File: src/rtl/digit_shuffler.sv
// digit_shuffler: produces a random permutation of the digits 1..9 on nine
// parallel 4-bit outputs. A 16-bit Galois LFSR drives an 8-step Fisher-Yates
// shuffle, one step per clock, and the finished permutation is published on
// the last step's edge, so the outputs only ever show complete permutations.
module digit_shuffler #(
  parameter logic [15:0] SEED = 16'hACE1,
  parameter logic [15:0] TAPS = 16'hB400
) (
  input  logic        clock,
  input  logic        reset,
  input  logic        start,
  input  logic        seed_load,
  input  logic [15:0] seed,
  output logic        busy,
  output logic        valid,
  output logic [3:0]  num1,
  output logic [3:0]  num2,
  output logic [3:0]  num3,
  output logic [3:0]  num4,
  output logic [3:0]  num5,
  output logic [3:0]  num6,
  output logic [3:0]  num7,
  output logic [3:0]  num8,
  output logic [3:0]  num9
);

  localparam int NUM_LANES = 9;

  // Slot k holds digit k+1.
  localparam logic [NUM_LANES-1:0][3:0] IDENT = {
    4'd9, 4'd8, 4'd7, 4'd6, 4'd5, 4'd4, 4'd3, 4'd2, 4'd1
  };

  typedef enum logic [1:0] {IDLE, INIT, SHUFFLE, DONE} state_t;

  state_t                       state;
  logic [NUM_LANES-1:0][3:0]    arr;
  logic [NUM_LANES-1:0][3:0]    arr_nxt;
  logic [NUM_LANES-1:0][3:0]    nums;
  logic [3:0]                   idx;
  logic [15:0]                  lfsr;
  logic [15:0]                  lfsr_nxt;
  logic [7:0]                   prod;
  logic [3:0]                   j;
  logic [3:0]                   arr_j;
  logic [3:0]                   arr_idx;

  // Scale the 4-bit random nibble into 0..idx. Taking bits [7:4] of
  // r*(idx+1) is floor(r*(idx+1)/16), which is at most idx because r <= 15.
  assign prod = {4'd0, lfsr[3:0]} * ({4'd0, idx} + 8'd1);
  assign j    = prod[7:4];

  // One right shift of the Galois LFSR, folding the feedback mask in on a 1.
  assign lfsr_nxt = {1'b0, lfsr[15:1]} ^ (lfsr[0] ? TAPS : 16'h0000);

  // Read out the two slots taking part in this step's swap.
  always_comb begin
    arr_j   = 4'd0;
    arr_idx = 4'd0;
    for (int k = 0; k < NUM_LANES; k++) begin
      if (j == 4'(k))   arr_j   = arr[k];
      if (idx == 4'(k)) arr_idx = arr[k];
    end
  end

  // Swap slots idx and j. When j==idx the first branch writes the slot's own
  // value back, so the array is unchanged.
  always_comb begin
    arr_nxt = arr;
    for (int k = 0; k < NUM_LANES; k++) begin
      if (idx == 4'(k))    arr_nxt[k] = arr_j;
      else if (j == 4'(k)) arr_nxt[k] = arr_idx;
    end
  end

  // Control FSM, which also holds the shuffle state and the registered outputs.
  always_ff @(posedge clock or posedge reset) begin
    if (reset) begin
      state <= IDLE;
      busy  <= 1'b0;
      valid <= 1'b0;
      lfsr  <= SEED;
      idx   <= 4'd0;
      arr   <= IDENT;
      nums  <= IDENT;
    end else begin
      case (state)
        IDLE, DONE: begin
          if (start) begin
            state <= INIT;
            busy  <= 1'b1;
            valid <= 1'b0;
            // An all-zero seed would lock the LFSR, so zero falls back to SEED.
            if (seed_load) lfsr <= (seed == 16'h0000) ? SEED : seed;
          end
        end
        INIT: begin
          arr   <= IDENT;
          idx   <= 4'd8;
          state <= SHUFFLE;
        end
        SHUFFLE: begin
          arr  <= arr_nxt;
          lfsr <= lfsr_nxt;
          if (idx == 4'd1) begin
            // Publish the array including this final swap.
            nums  <= arr_nxt;
            state <= DONE;
            busy  <= 1'b0;
            valid <= 1'b1;
          end else begin
            idx <= idx - 4'd1;
          end
        end
        default: begin
          state <= IDLE;
          busy  <= 1'b0;
          valid <= 1'b0;
        end
      endcase
    end
  end

  assign num1 = nums[0];
  assign num2 = nums[1];
  assign num3 = nums[2];
  assign num4 = nums[3];
  assign num5 = nums[4];
  assign num6 = nums[5];
  assign num7 = nums[6];
  assign num8 = nums[7];
  assign num9 = nums[8];

endmodule
File: config.mk
export PLATFORM = asap7
export DESIGN_NAME = digit_shuffler
export DESIGN_NICKNAME = d
export VERILOG_FILES = /design/src/rtl/digit_shuffler.sv
export SDC_FILE = /design/constraint.sdc
export NUM_CORES = 1
export LEC_CHECK = 0
export BUFFER_PORTS_ARGS = -buffer_cell BUFx2_ASAP7_75t_R
export CORE_MARGIN = 1
export CORE_UTILIZATION = 33
export CORNER = TC
export DETAILED_ROUTE_END_ITERATION = 8
export SLEW_MARGIN = 40
export SYNTH_ARGS = -nofsm -noshare
export SYNTH_HDL_FRONTEND = slang
export SYNTH_SLANG_ARGS = --single-unit
File: constraint.sdc
# times in ps, capacitances in fF
create_clock -name clock -period 930 [get_ports clock]
set_input_delay 0 -clock clock [delete_from_list [all_inputs] [get_ports clock]]
set_output_delay 0 -clock clock [all_outputs]
set_load 5 [all_outputs]
==> Word level (Yosys, flattened, before mapping) <==
Cells that the tools add are included.
{ "totals": {"out_inout_bits": 38, "reg_bits": 96, "inputBits": 20} }
{ "op_classes": {"addsub": 2, "n_bitwise": 1, "mul": 1, "n_reduce_logical": 12, "muxes": 53, "eq_ne": 23} }
{ "op_table": {"columns": ["operator", "count"], "rows": [
  ["$mux 4", 37],
  ["$pmux 36 s2", 1],
  ["$mux 16", 4],
  ["$eq 4x3->1 const B", 8],
  ["$pmux 16 s2", 1],
  ["$eq 4x2->1 const B", 4],
  ["$logic_not 16->1", 1],
  ["$xor 15x16->16", 1],
  ["$eq 4x1->1 const B", 2],
  ["$eq 4x4->1 const B", 2],
  ["$logic_not 4->1", 2],
  ["$mul 4x5->8", 1],
  ["$ne 2x2->1 const B", 4],
  ["$pmux 4 s2", 1],
  ["$pmux 2 s3", 1],
  ["$reduce_and 2->1", 3],
  ["$reduce_and 3->1", 2],
  ["$add 4x1->5 const B", 1],
  ["$eq 2x2->1 const B", 2],
  ["$mux 1", 4],
  ["$mux 2", 2],
  ["$pmux 1 s2", 2],
  ["$reduce_bool 2->1", 2],
  ["$sub 4x1->4 const B", 1],
  ["other kinds (3)", 3]
]} }

==> Logic depth before layout (Yosys ltp) <==
Gate-level depths: netlist of run 1.
{ "logic_depth": {"ltp_word": 14, "mapped_depth": 24, "mapped_depth_nobuf": 20} }

==> Worst setup path before layout of run 1 <==
OpenSTA, ideal clock, no wires.
{ "synth_path": {"kind": "register to register", "start": "reg idx[0]", "end": "reg arr[10] in the netlist's numbering", "synth_period_minus_slack_ps": 742.2, "setup_slack_ps": 187.8, "t_required_ps": 921.3, "n_path_buf": 4, "path_stages_with_launch": 25, "arrival_ps": 733.5, "path_cell_list": "DFFASRHQNx1 BUFx2 INVx1 AND2x2 BUFx2 AO21x1 AO221x1 NAND2x1 OA222x2 INVx1 FAx1 OR3x1 INVx1 FAx1 INVx1 FAx1 BUFx2 INVx1 NAND2x1 AO21x1 AO21x1 BUFx2 NAND2x1 OA211x2 AO221x1"} }
{ "synth_via": {"elab_chain_cells": 14, "elab_cells_between_ends": 41} }
{ "synth_lines": {"columns": ["element", "line", "rtl"], "rows": [
  ["start: declaration", "40", "logic [3:0] idx;"],
  ["start signal: assignment", "112", "idx <= idx - 4'd1;"],
  ["$add 4x1->5", "50", "assign prod = {4'd0, lfsr[3:0]} * ({4'd0, idx} + 8'd1);"],
  ["$mul 4x5->8", "50", null],
  ["$logic_not 4->1", "61", "if (j == 4'(k)) arr_j = arr[k];"],
  ["$mux 4 (9 in series)", "61", null],
  ["$mux 4 *", "71", "if (idx == 4'(k)) arr_nxt[k] = arr_j;"],
  ["$pmux 36 s2 *", "87", "case (state)"],
  ["end signal: assignment", "103", "arr <= arr_nxt;"],
  ["end: declaration", "37", "logic [NUM_LANES-1:0][3:0] arr;"]
]} }
Every way passes the cells marked *; elsewhere a longest branch is shown, timed or not.
A chain may end at the register's enable or synchronous reset.

==> Worst setup path after layout of run 1 <==
{ "layout_path": {"start": "reg idx[1]", "end": "reg arr[30] in the netlist's numbering"} }
The elaborated chain is that of the path after synthesis.

==> impl_metrics.csv, run 1 <==
group,metric,value,unit
final_layout,stdcell_count,1058,
setup_path,end_kind,"flip-flop",
clock_tree,cts_tree,"built",
die,die_width,19.3,µm
yosys,yosysUniqueCellTypes,41,
clock_tree,post-cts-setup-buffers,0,
setup_path,cp_cell_sequence,"BUFx3, INVx1, AND2x2, OA21x2, FAx1, OA31x2, AO211x2, FAx1, INVx1, FAx1, BUFx3, INVx1, NAND2x1, OA222x2, AO21x1, AOI21x1, OR2x2, AO221x1",
final_layout,drive_above_1_share,35.2,%
worst_hold_path,worstHoldStart,"seed[9]",
clock_tree,cts-root-buf,"BUFx4",
detailed_routing,drt-m2-wl,1020,µm
final_layout,final_nets,952,
die,dieHeight,19.3,µm
setup_path,criticalPathCategory,"flip-flop to flip-flop",
detailed_routing,dr_wl_m3,1260,µm
timing,drv_slew,0,
yosys,synthFlopType,"DFFASRHQNx1",
clock_tree,cts_resized,0,
die,io_pins,58,
yosys,synth_area_leaders,"DFFASRHQNx1, OA21x2, AO21x1",
setup_path,worstPathMaxFanout,23,
detailed_routing,drtPass1Iterations,4,
yosys,synth_top_area_share,36.7,%
placed_design,gp_congestion,0.626,
grt,grt_pass1_vias,7063,
timing,rsz0062_at_grt,"false",
timing,clock_skew,7.09,ps
detailed_routing,vias,8177,
timing,slew_headroom,49.3,%
clock_tree,cts_max_level,3,
timing,tightest_slew,162,ps
yosys,ys_warn_count,1,
setup_path,timing.rr.end,"arr[30]",
worst_hold_path,hold_end,"lfsr[9]",
placed_design,hpwl,1880,µm
worst_hold_path,hp-class,"input pin to flip-flop",
placed_design,place_inst,986,
yosys,syn-cell-area,99.2,µm²
setup_path,crit_required,981,ps
worst_hold_path,whs_path_depth,6,
setup_path,worstPathArrival,879,ps
timing,hold_slack,3.19,ps
die,core,294,µm²
yosys,synth_area_leader_cell,"DFFASRHQNx1",
grt,grt.overflow.total,0,
grt,grt_pass1_wl,3960,µm
timing,hold_viol_final,0,
detailed_routing,drtIter0Drc,303,
final_layout,final_cell_mix,"BUFx2, DFFASRHQNx1, TIEHIx1",
detailed_routing,drc,0,
job,maxCapViolations,0,
final_layout,regArea,36.4,µm²
placed_design,port_buffers,57,
final_layout,fillers,1427,
yosys,seq_area_frac_synth,36.7,%
clock_tree,numCtsBuffers,9,
detailed_routing,wl,2630,µm
timing,setup_viol,0,
setup_path,cp.buffers_inverters,5,
clock_tree,clock_sinks,96,
yosys,async_flop_share,100,%
final_layout,multi_input_area,54.8,µm²
clock_tree,clkTransAtPathRegs,33,ps
final_layout,layout_commonest_cell,"BUFx2",
final_layout,fin_util,39.1,%
status,status,"finished clean",
setup_path,crit_family,"compound AO/OA/AOI/OAI gates",
grt,grt_use_total,8.52,%
setup_path,rr_startpoint,"idx[1]",
yosys,synth-seq-cells,96,
yosys,synth_area_per_cell,0.133,µm²
detailed_routing,ant_nets,0,
setup_path,r2r_slack,102,ps
yosys,syn-instance-count,746,
timing,final.setup.tns,0,ps
final_layout,n_antenna_cell,0,
die,fp-row-count,63,
setup_path,slowest_delay,90,ps
clock_tree,clk_latency,70,ps
grt,grt_start_max_net_pins,31,
setup_path,cp_slowest_cell,"FAx1",
detailed_routing,via_per_inst,7.73,
setup_path,cp-start-kind,"flip-flop",
die,start_util,33.7,%
detailed_routing,wl_m4,290,µm
timing,fin_crit_sh,89.0,%
detailed_routing,wl_per_cell,2.48,µm
timing,final.min_clock_period,828,ps
timing,max_freq,1210,MHz
clock_tree,clockBufferDepth,2,
setup_path,worstSetupStartpoint,"idx[1]",
setup_path,ff2ff_path_depth,18,
final_layout,syn2layout_area_growth,16.0,%
die,dieArea,374,µm²
metal layers:
layer  track usage, %  share of wire, %
M7                  0                 0
M6                  0             0.038
M4               2.23                11
M5               1.70               2.1
M3               16.7                48
M2               20.9                39
worst min-delay path, stage by stage:
cell	delay (ps)
BUFx2	15
BUFx2	18
BUFx2	18
NAND2x1	10
OA211x2	23
AOI21x1	8
Yosys cell counts (6+ instances only):
master	count
AND2x2	48
AND3x1	25
AND4x1	6
AO21x1	67
AO221x1	22
AOI21x1	13
BUFx2	47
DFFASRHQNx1	96
INVx1	87
NAND2x1	61
NOR2x1	32
OA211x2	40
OA21x2	59
OA222x2	8
OA31x2	7
OAI21x1	22
OAI22x1	13
OR2x2	9
OR3x1	21
OR4x1	15
state kept, by name (all words and copies together), names as in the netlist:
register	count
num2	4
idx	4
num9	4
lfsr	16
valid	1
num8	4
state	2
num5	4
arr	36
num1	4
num4	4
busy	1
num7	4
num3	4
num6	4
area by class of cell:
| cell class | count | share of cell area (%) |
|---|---|---|
| well taps | 126 | 3.19 |
| inverters | 87 | 3.33 |
| clock inverters | 5 | 0.621 |
| tie cells | 96 | 3.65 |
| repair buffers | 127 | 8.95 |
| flip-flops and latches | 96 | 31.6 |
| clock buffers | 10 | 0.951 |
| multi-input cells | 511 | 47.7 |
cell families after synthesis:
group | Yosys count | synth area share, %
adder cells (fa/ha/maj) | 5 | 0.956
AND/OR/NAND/NOR | 225 | 20.5
flip-flops | 96 | 36.7
XOR/XNOR | 4 | 0.647
AO/OA/AOI/OAI | 277 | 33.2
other | 1 | 0.0441
buffers and inverters | 138 | 8.00
worst max-delay path by stage:
stage | end | slack, ps | cells after the start
global placement | arr[6] | 123 | 21
finish | arr[30] | 102 | 18
floorplan | arr[10] | 188 | 24
global route | arr[30] | 67 | 18
detailed placement | arr[34] | 111 | 18
CTS | arr[30] | 106 | 18
per-stage QoR:
step | setup slack (ps) | instance area, µm²
after floorplan | 188 | 103
after global placement | 123 | 108
after detailed placement | 111 | 109
after CTS | 106 | 115
after global routing | 67.1 | 115
final | 102 | 115
what timing repair did:
| action | CTS | global route |
|---|---|---|
| hold buffers | 56 | 1 |
| hold endpoints to repair | 63 | 2 |
| endpoints found under the setup margin | 0 | 0 |
Power of run 1 is not shown: default switching activity piles up to over one toggle a cycle in this logic, so the estimate is an artifact.
==> run 2: changes to the inputs <==
CORE_MARGIN = 0.75   (was 1)
SETUP_SLACK_MARGIN = 20.0   (was unset)
==> run 2 against run 1 <==
Compared with the run above:
- clock skew decreased by 1.0 ps
- cell count about the same
- cell area about the same
- first-iteration DRC count decreased by 0.99%
- critical path type unchanged
- sequential share of layout area about the same
- utilization about the same
- register-to-register slack got worse by 4 ps
- routed wire length decreased by 1.6%
==> impl_metrics.csv, run 2 (synthesis gave the netlist of run 1 again) <==
group,metric,value,unit
setup_path,end_kind,"flip-flop",
final_layout,layout_commonest_cell,"BUFx2",
timing,tightest_slew,161,ps
detailed_routing,drc,0,
final_layout,largest_reg_flops,36,
detailed_routing,wl_per_cell,2.44,µm
worst_hold_path,hp-class,"input pin to flip-flop",
setup_path,criticalPathCategory,"flip-flop to flip-flop",
detailed_routing,ant_nets,0,
setup_path,worstPathArrival,883,ps
grt,grt.overflow.total,0,
detailed_routing,drtIter0Drc,300,
timing,setup_viol,0,
detailed_routing,dr_wl_m3,1250,µm
setup_path,cp-start-kind,"flip-flop",
detailed_routing,via_per_inst,7.63,
grt,grt_pass1_vias,7068,
placed_design,gp_congestion,0.599,
detailed_routing,vias,8077,
final_layout,top_regs,"arr (36), lfsr (16)",
die,io_pins,58,
timing,final.min_clock_period,832,ps
detailed_routing,wl_m4,244,µm
clock_tree,clock_sinks,96,
die,dieHeight,18.8,µm
clock_tree,clkTransAtPathRegs,33,ps
final_layout,final_cell_mix,"BUFx2, DFFASRHQNx1, TIEHIx1",
clock_tree,post-cts-setup-buffers,0,
timing,rsz0062_at_grt,"false",
die,core,294,µm²
placed_design,hpwl,1840,µm
detailed_routing,wl,2580,µm
clock_tree,cts_tree,"built",
clock_tree,cts_resized,0,
die,dieArea,355,µm²
final_layout,n_antenna_cell,0,
timing,slew_headroom,49.8,%
timing,clock_skew,6.05,ps
timing,max_freq,1200,MHz
die,start_util,33.7,%
clock_tree,numCtsBuffers,9,
detailed_routing,drtPass1Iterations,4,
clock_tree,clockBufferDepth,2,
final_layout,final_nets,952,
detailed_routing,drt-m2-wl,1040,µm
clock_tree,cts-root-buf,"BUFx4",
timing,final.setup.tns,0,ps
final_layout,top_register,"arr",
die,fp-row-count,63,
final_layout,syn2layout_area_growth,16.0,%
setup_path,crit_required,980,ps
placed_design,port_buffers,57,
setup_path,worstPathMaxFanout,17,
status,status,"finished clean",
timing,fin_crit_sh,89.5,%
final_layout,drive_above_1_share,35.3,%
final_layout,fillers,1525,
clock_tree,cts_max_level,3,
die,die_width,18.8,µm
job,maxCapViolations,0,
clock_tree,clk_latency,69,ps
grt,grt_pass1_wl,3950,µm
grt,grt_start_max_net_pins,50,
timing,hold_viol_final,0,
grt,grt_use_total,8.74,%
timing,drv_slew,0,
## run 2: repair_timing
| action | CTS | global route |
|---|---|---|
| hold buffers | 56 | 2 |
| hold endpoints to repair | 67 | 2 |
| endpoints found under the setup margin | 0 | 0 |
## run 2: layout make-up
class	instances	area, µm²	share of cell area [%]
clock inverters	6	0.831	0.722
well taps	126	3.67	3.19
multi-input cells	511	54.8	47.6
tie cells	96	4.20	3.65
flip-flops and latches	96	36.4	31.6
repair buffers	127	10.3	8.98
clock buffers	10	0.991	0.862
inverters	87	3.83	3.33
## run 2: path summary, 6_finish.rpt
| path | from | to | slack, ps | cells after the start |
|---|---|---|---|---|
| setup / recovery | idx[1] | arr[30] | 98 | 17 |
| hold / removal | seed[3] | lfsr[3] | 3 | 6 |
| setup reg to reg | idx[1] | arr[30] | 98 | 17 |
| hold reg to reg | lfsr[4] | lfsr[3] | 55 | 1 |
| max in group asynchronous | reset | lfsr[5] | 759 | 8 |
| min in group asynchronous | reset | arr[12] | 10 | 5 |
## run 2: worst max-delay path, stage by stage (launching register included)
cell         delay (ps)
DFFASRHQNx1         116
INVx1                71
AND2x2               45
OA21x2               28
FAx1                 71
OA31x2               48
AO211x2              30
FAx1                 24
INVx1                20
FAx1                 56
BUFx3                39
INVx1                33
NAND2x1              50
OA222x2              50
AO21x1               24
AOI21x1              32
OR2x2                38
AO221x1              32
## run 2: per-stage QoR
stage	instances	utilization [%]	cell area (µm²)	hold slack [ps]	setup slack [ps]
final	1059	39.1	115	2.57	97.9
after detailed placement	983	36.9	108	27.8	118
after CTS	1055	38.9	114	0.311	112
after floorplan	841	-	103	6.98	188
after global placement	979	36.6	108	27.6	128
after global routing	1059	39.1	115	0.0970	70.2
## run 2: per-layer routing
metal / track usage, % / part of all wire, % / vias to the layer above
M7: 0 / 0 / -
M6: 0 / 0.12 / 0
M5: 1.66 / 1.9 / 4
M4: 2.46 / 9.4 / 64
M3: 17.1 / 48 / 542
M2: 21.5 / 40 / 4563
M1: - / - / 2904
Power of run 2 is left out for the same reason.
==> run 3: changes to the inputs <==
PLACE_DENSITY_LB_ADDON = 0.1   (was unset)
REMOVE_ABC_BUFFERS = 1   (was unset)
==> run 3 against run 2 <==
Compared with the run above:
- cell area shrank 0.49%
- first-iteration DRC count down 8.0%
- routed wire length grew 9.3%
- critical path depth is 1 higher
- critical endpoint is now arr[6]
- global-route usage increased by 0.89 points
- clock skew grew 0.43 ps
- via count up 1.4%
- sequential share of layout area grew 0.16 points
- setup slack improved by 5.5 ps
- register-to-register slack improved by 5 ps
- largest cell class unchanged
- critical path type unchanged
- highest routed layer is now M5
==> impl_metrics.csv, run 3 (synthesis gave the netlist of run 1 again) <==
group,metric,value,unit
grt,grt_pass1_wl,4280,µm
timing,final.setup.tns,0,ps
detailed_routing,drtIter0Drc,276,
clock_tree,cts_max_level,3,
setup_path,crit_top_cell,"FAx1",
job,maxCapViolations,0,
final_layout,drive_above_1_share,35.5,%
clock_tree,clk_latency,70,ps
detailed_routing,wl_per_cell,2.66,µm
die,start_util,33.7,%
final_layout,layout_commonest_cell,"BUFx2",
final_layout,stdcell_count,1062,
grt,grt.overflow.total,0,
setup_path,cp.buffers_inverters,4,
final_layout,top_register,"arr",
placed_design,dpl_cell_area,109,µm²
final_layout,top_regs,"arr (36), lfsr (16)",
setup_path,cp_slowest_cell,"DFFASRHQNx1",
timing,max_freq,1210,MHz
clock_tree,numCtsBuffers,9,
setup_path,slowest_delay,102,ps
setup_path,rr_startpoint,"idx[1]",
worst_hold_path,hp-class,"input pin to flip-flop",
detailed_routing,drtPass1Iterations,4,
clock_tree,cts_tree,"built",
final_layout,syn2layout_area_growth,15.5,%
setup_path,worstPathArrival,877,ps
setup_path,crit_family,"compound AO/OA/AOI/OAI gates",
placed_design,gp_congestion,0.590,
timing,clock_skew,6.48,ps
clock_tree,clockBufferDepth,2,
placed_design,port_buffers,57,
timing,slew_headroom,45.5,%
die,dieArea,355,µm²
final_layout,n_antenna_cell,0,
timing,drv_slew,0,
placed_design,hpwl,2020,µm
setup_path,worstPathMaxFanout,17,
setup_path,cp-start-kind,"flip-flop",
die,dieHeight,18.8,µm
detailed_routing,drc,0,
clock_tree,postCtsHoldBufs,56,
detailed_routing,ant_nets,0,
detailed_routing,wl,2830,µm
die,die_width,18.8,µm
grt,grt_use_m3,20.0,%
die,core,294,µm²
clock_tree,clkTransAtPathRegs,29,ps
final_layout,design_area,114,µm²
timing,final.min_clock_period,827,ps
timing,setup_viol,0,
grt,grt_use_m4,2.00,%
setup_path,crit_required,980,ps
setup_path,end_kind,"flip-flop",
die,io_pins,58,
die,fp-row-count,63,
detailed_routing,via_per_inst,7.71,
clock_tree,post-cts-setup-buffers,0,
clock_tree,clock_sinks,96,
clock_tree,cts-root-buf,"BUFx4",
grt,grt_use_total,9.63,%
final_layout,final_cell_mix,"BUFx2, DFFASRHQNx1, TIEHIx1",
detailed_routing,vias,8193,
status,status,"finished clean",
setup_path,criticalPathCategory,"flip-flop to flip-flop",
worst_hold_path,worstHoldStart,"start",
setup_path,cp_cell_sequence,"BUFx3, OR3x2, NAND2x1, AND3x1, FAx1, OA31x2, AO211x2, FAx1, INVx1, FAx1, BUFx3, INVx1, NAND2x1, OA222x2, AO21x1, AOI21x1, OR2x2, AO221x1",
grt,grt_pass1_vias,7395,
setup_path,worstSetupStartpoint,"idx[1]",
grt,m2_usage,22.6,%
timing,fin_crit_sh,88.9,%
clock_tree,cts_resized,0,
timing,rsz0062_at_grt,"false",
timing,hold_viol_final,0,
placed_design,place_inst,986,
final_layout,final_nets,956,
final_layout,largest_reg_flops,36,
grt,top_usage_layer,"M2",
grt,grt_start_max_net_pins,58,
timing,tightest_slew,174,ps
==> run 3: cell type report <==
class / instances / area, µm²
clock buffers: 12 / 1.14
clock inverters: 3 / 0.233
fillers: 1545 / 179
inverters: 87 / 3.83
multi-input cells: 511 / 54.8
flip-flops and latches: 96 / 36.4
well taps: 126 / 3.67
tie cells: 96 / 4.20
repair buffers: 131 / 10.2
==> run 3: worst register-to-register path: stages (launching register included) <==
cell	delay [ps]
DFFASRHQNx1	102
BUFx3	50
OR3x2	47
NAND2x1	20
AND3x1	36
FAx1	73
OA31x2	48
AO211x2	30
FAx1	24
INVx1	19
FAx1	59
BUFx3	41
INVx1	33
NAND2x1	52
OA222x2	52
AO21x1	25
AOI21x1	30
OR2x2	39
AO221x1	32
==> run 3: path summary, 6_finish.rpt <==
| path | endpoint | slack [ps] | cells past startpoint |
|---|---|---|---|
| min in group asynchronous | num6[1] | 20 | 6 |
| max | arr[6] | 103 | 18 |
| min | state[1] | 2 | 5 |
| max reg2reg | arr[6] | 103 | 18 |
| max in group asynchronous | arr[0] | 735 | 7 |
| min reg2reg | lfsr[3] | 55 | 1 |
==> run 3: metrics by stage <==
step,hold WS (ps),util [%],setup WS (ps)
final,2.22,39.0,103
after global placement,27.7,36.6,127
after floorplan,6.99,-,-106
after detailed placement,28.0,36.9,111
after global routing,0.632,39.0,76.6
after CTS,0.548,38.8,110
==> run 3: layer usage <==
layer,part of all wire [%],routed length [µm]
M4,8.1,230
M2,39,1090
M6,0,0
M5,2.1,60
M7,0,0
M3,51,1450
Power of run 3 is left out for the same reason.
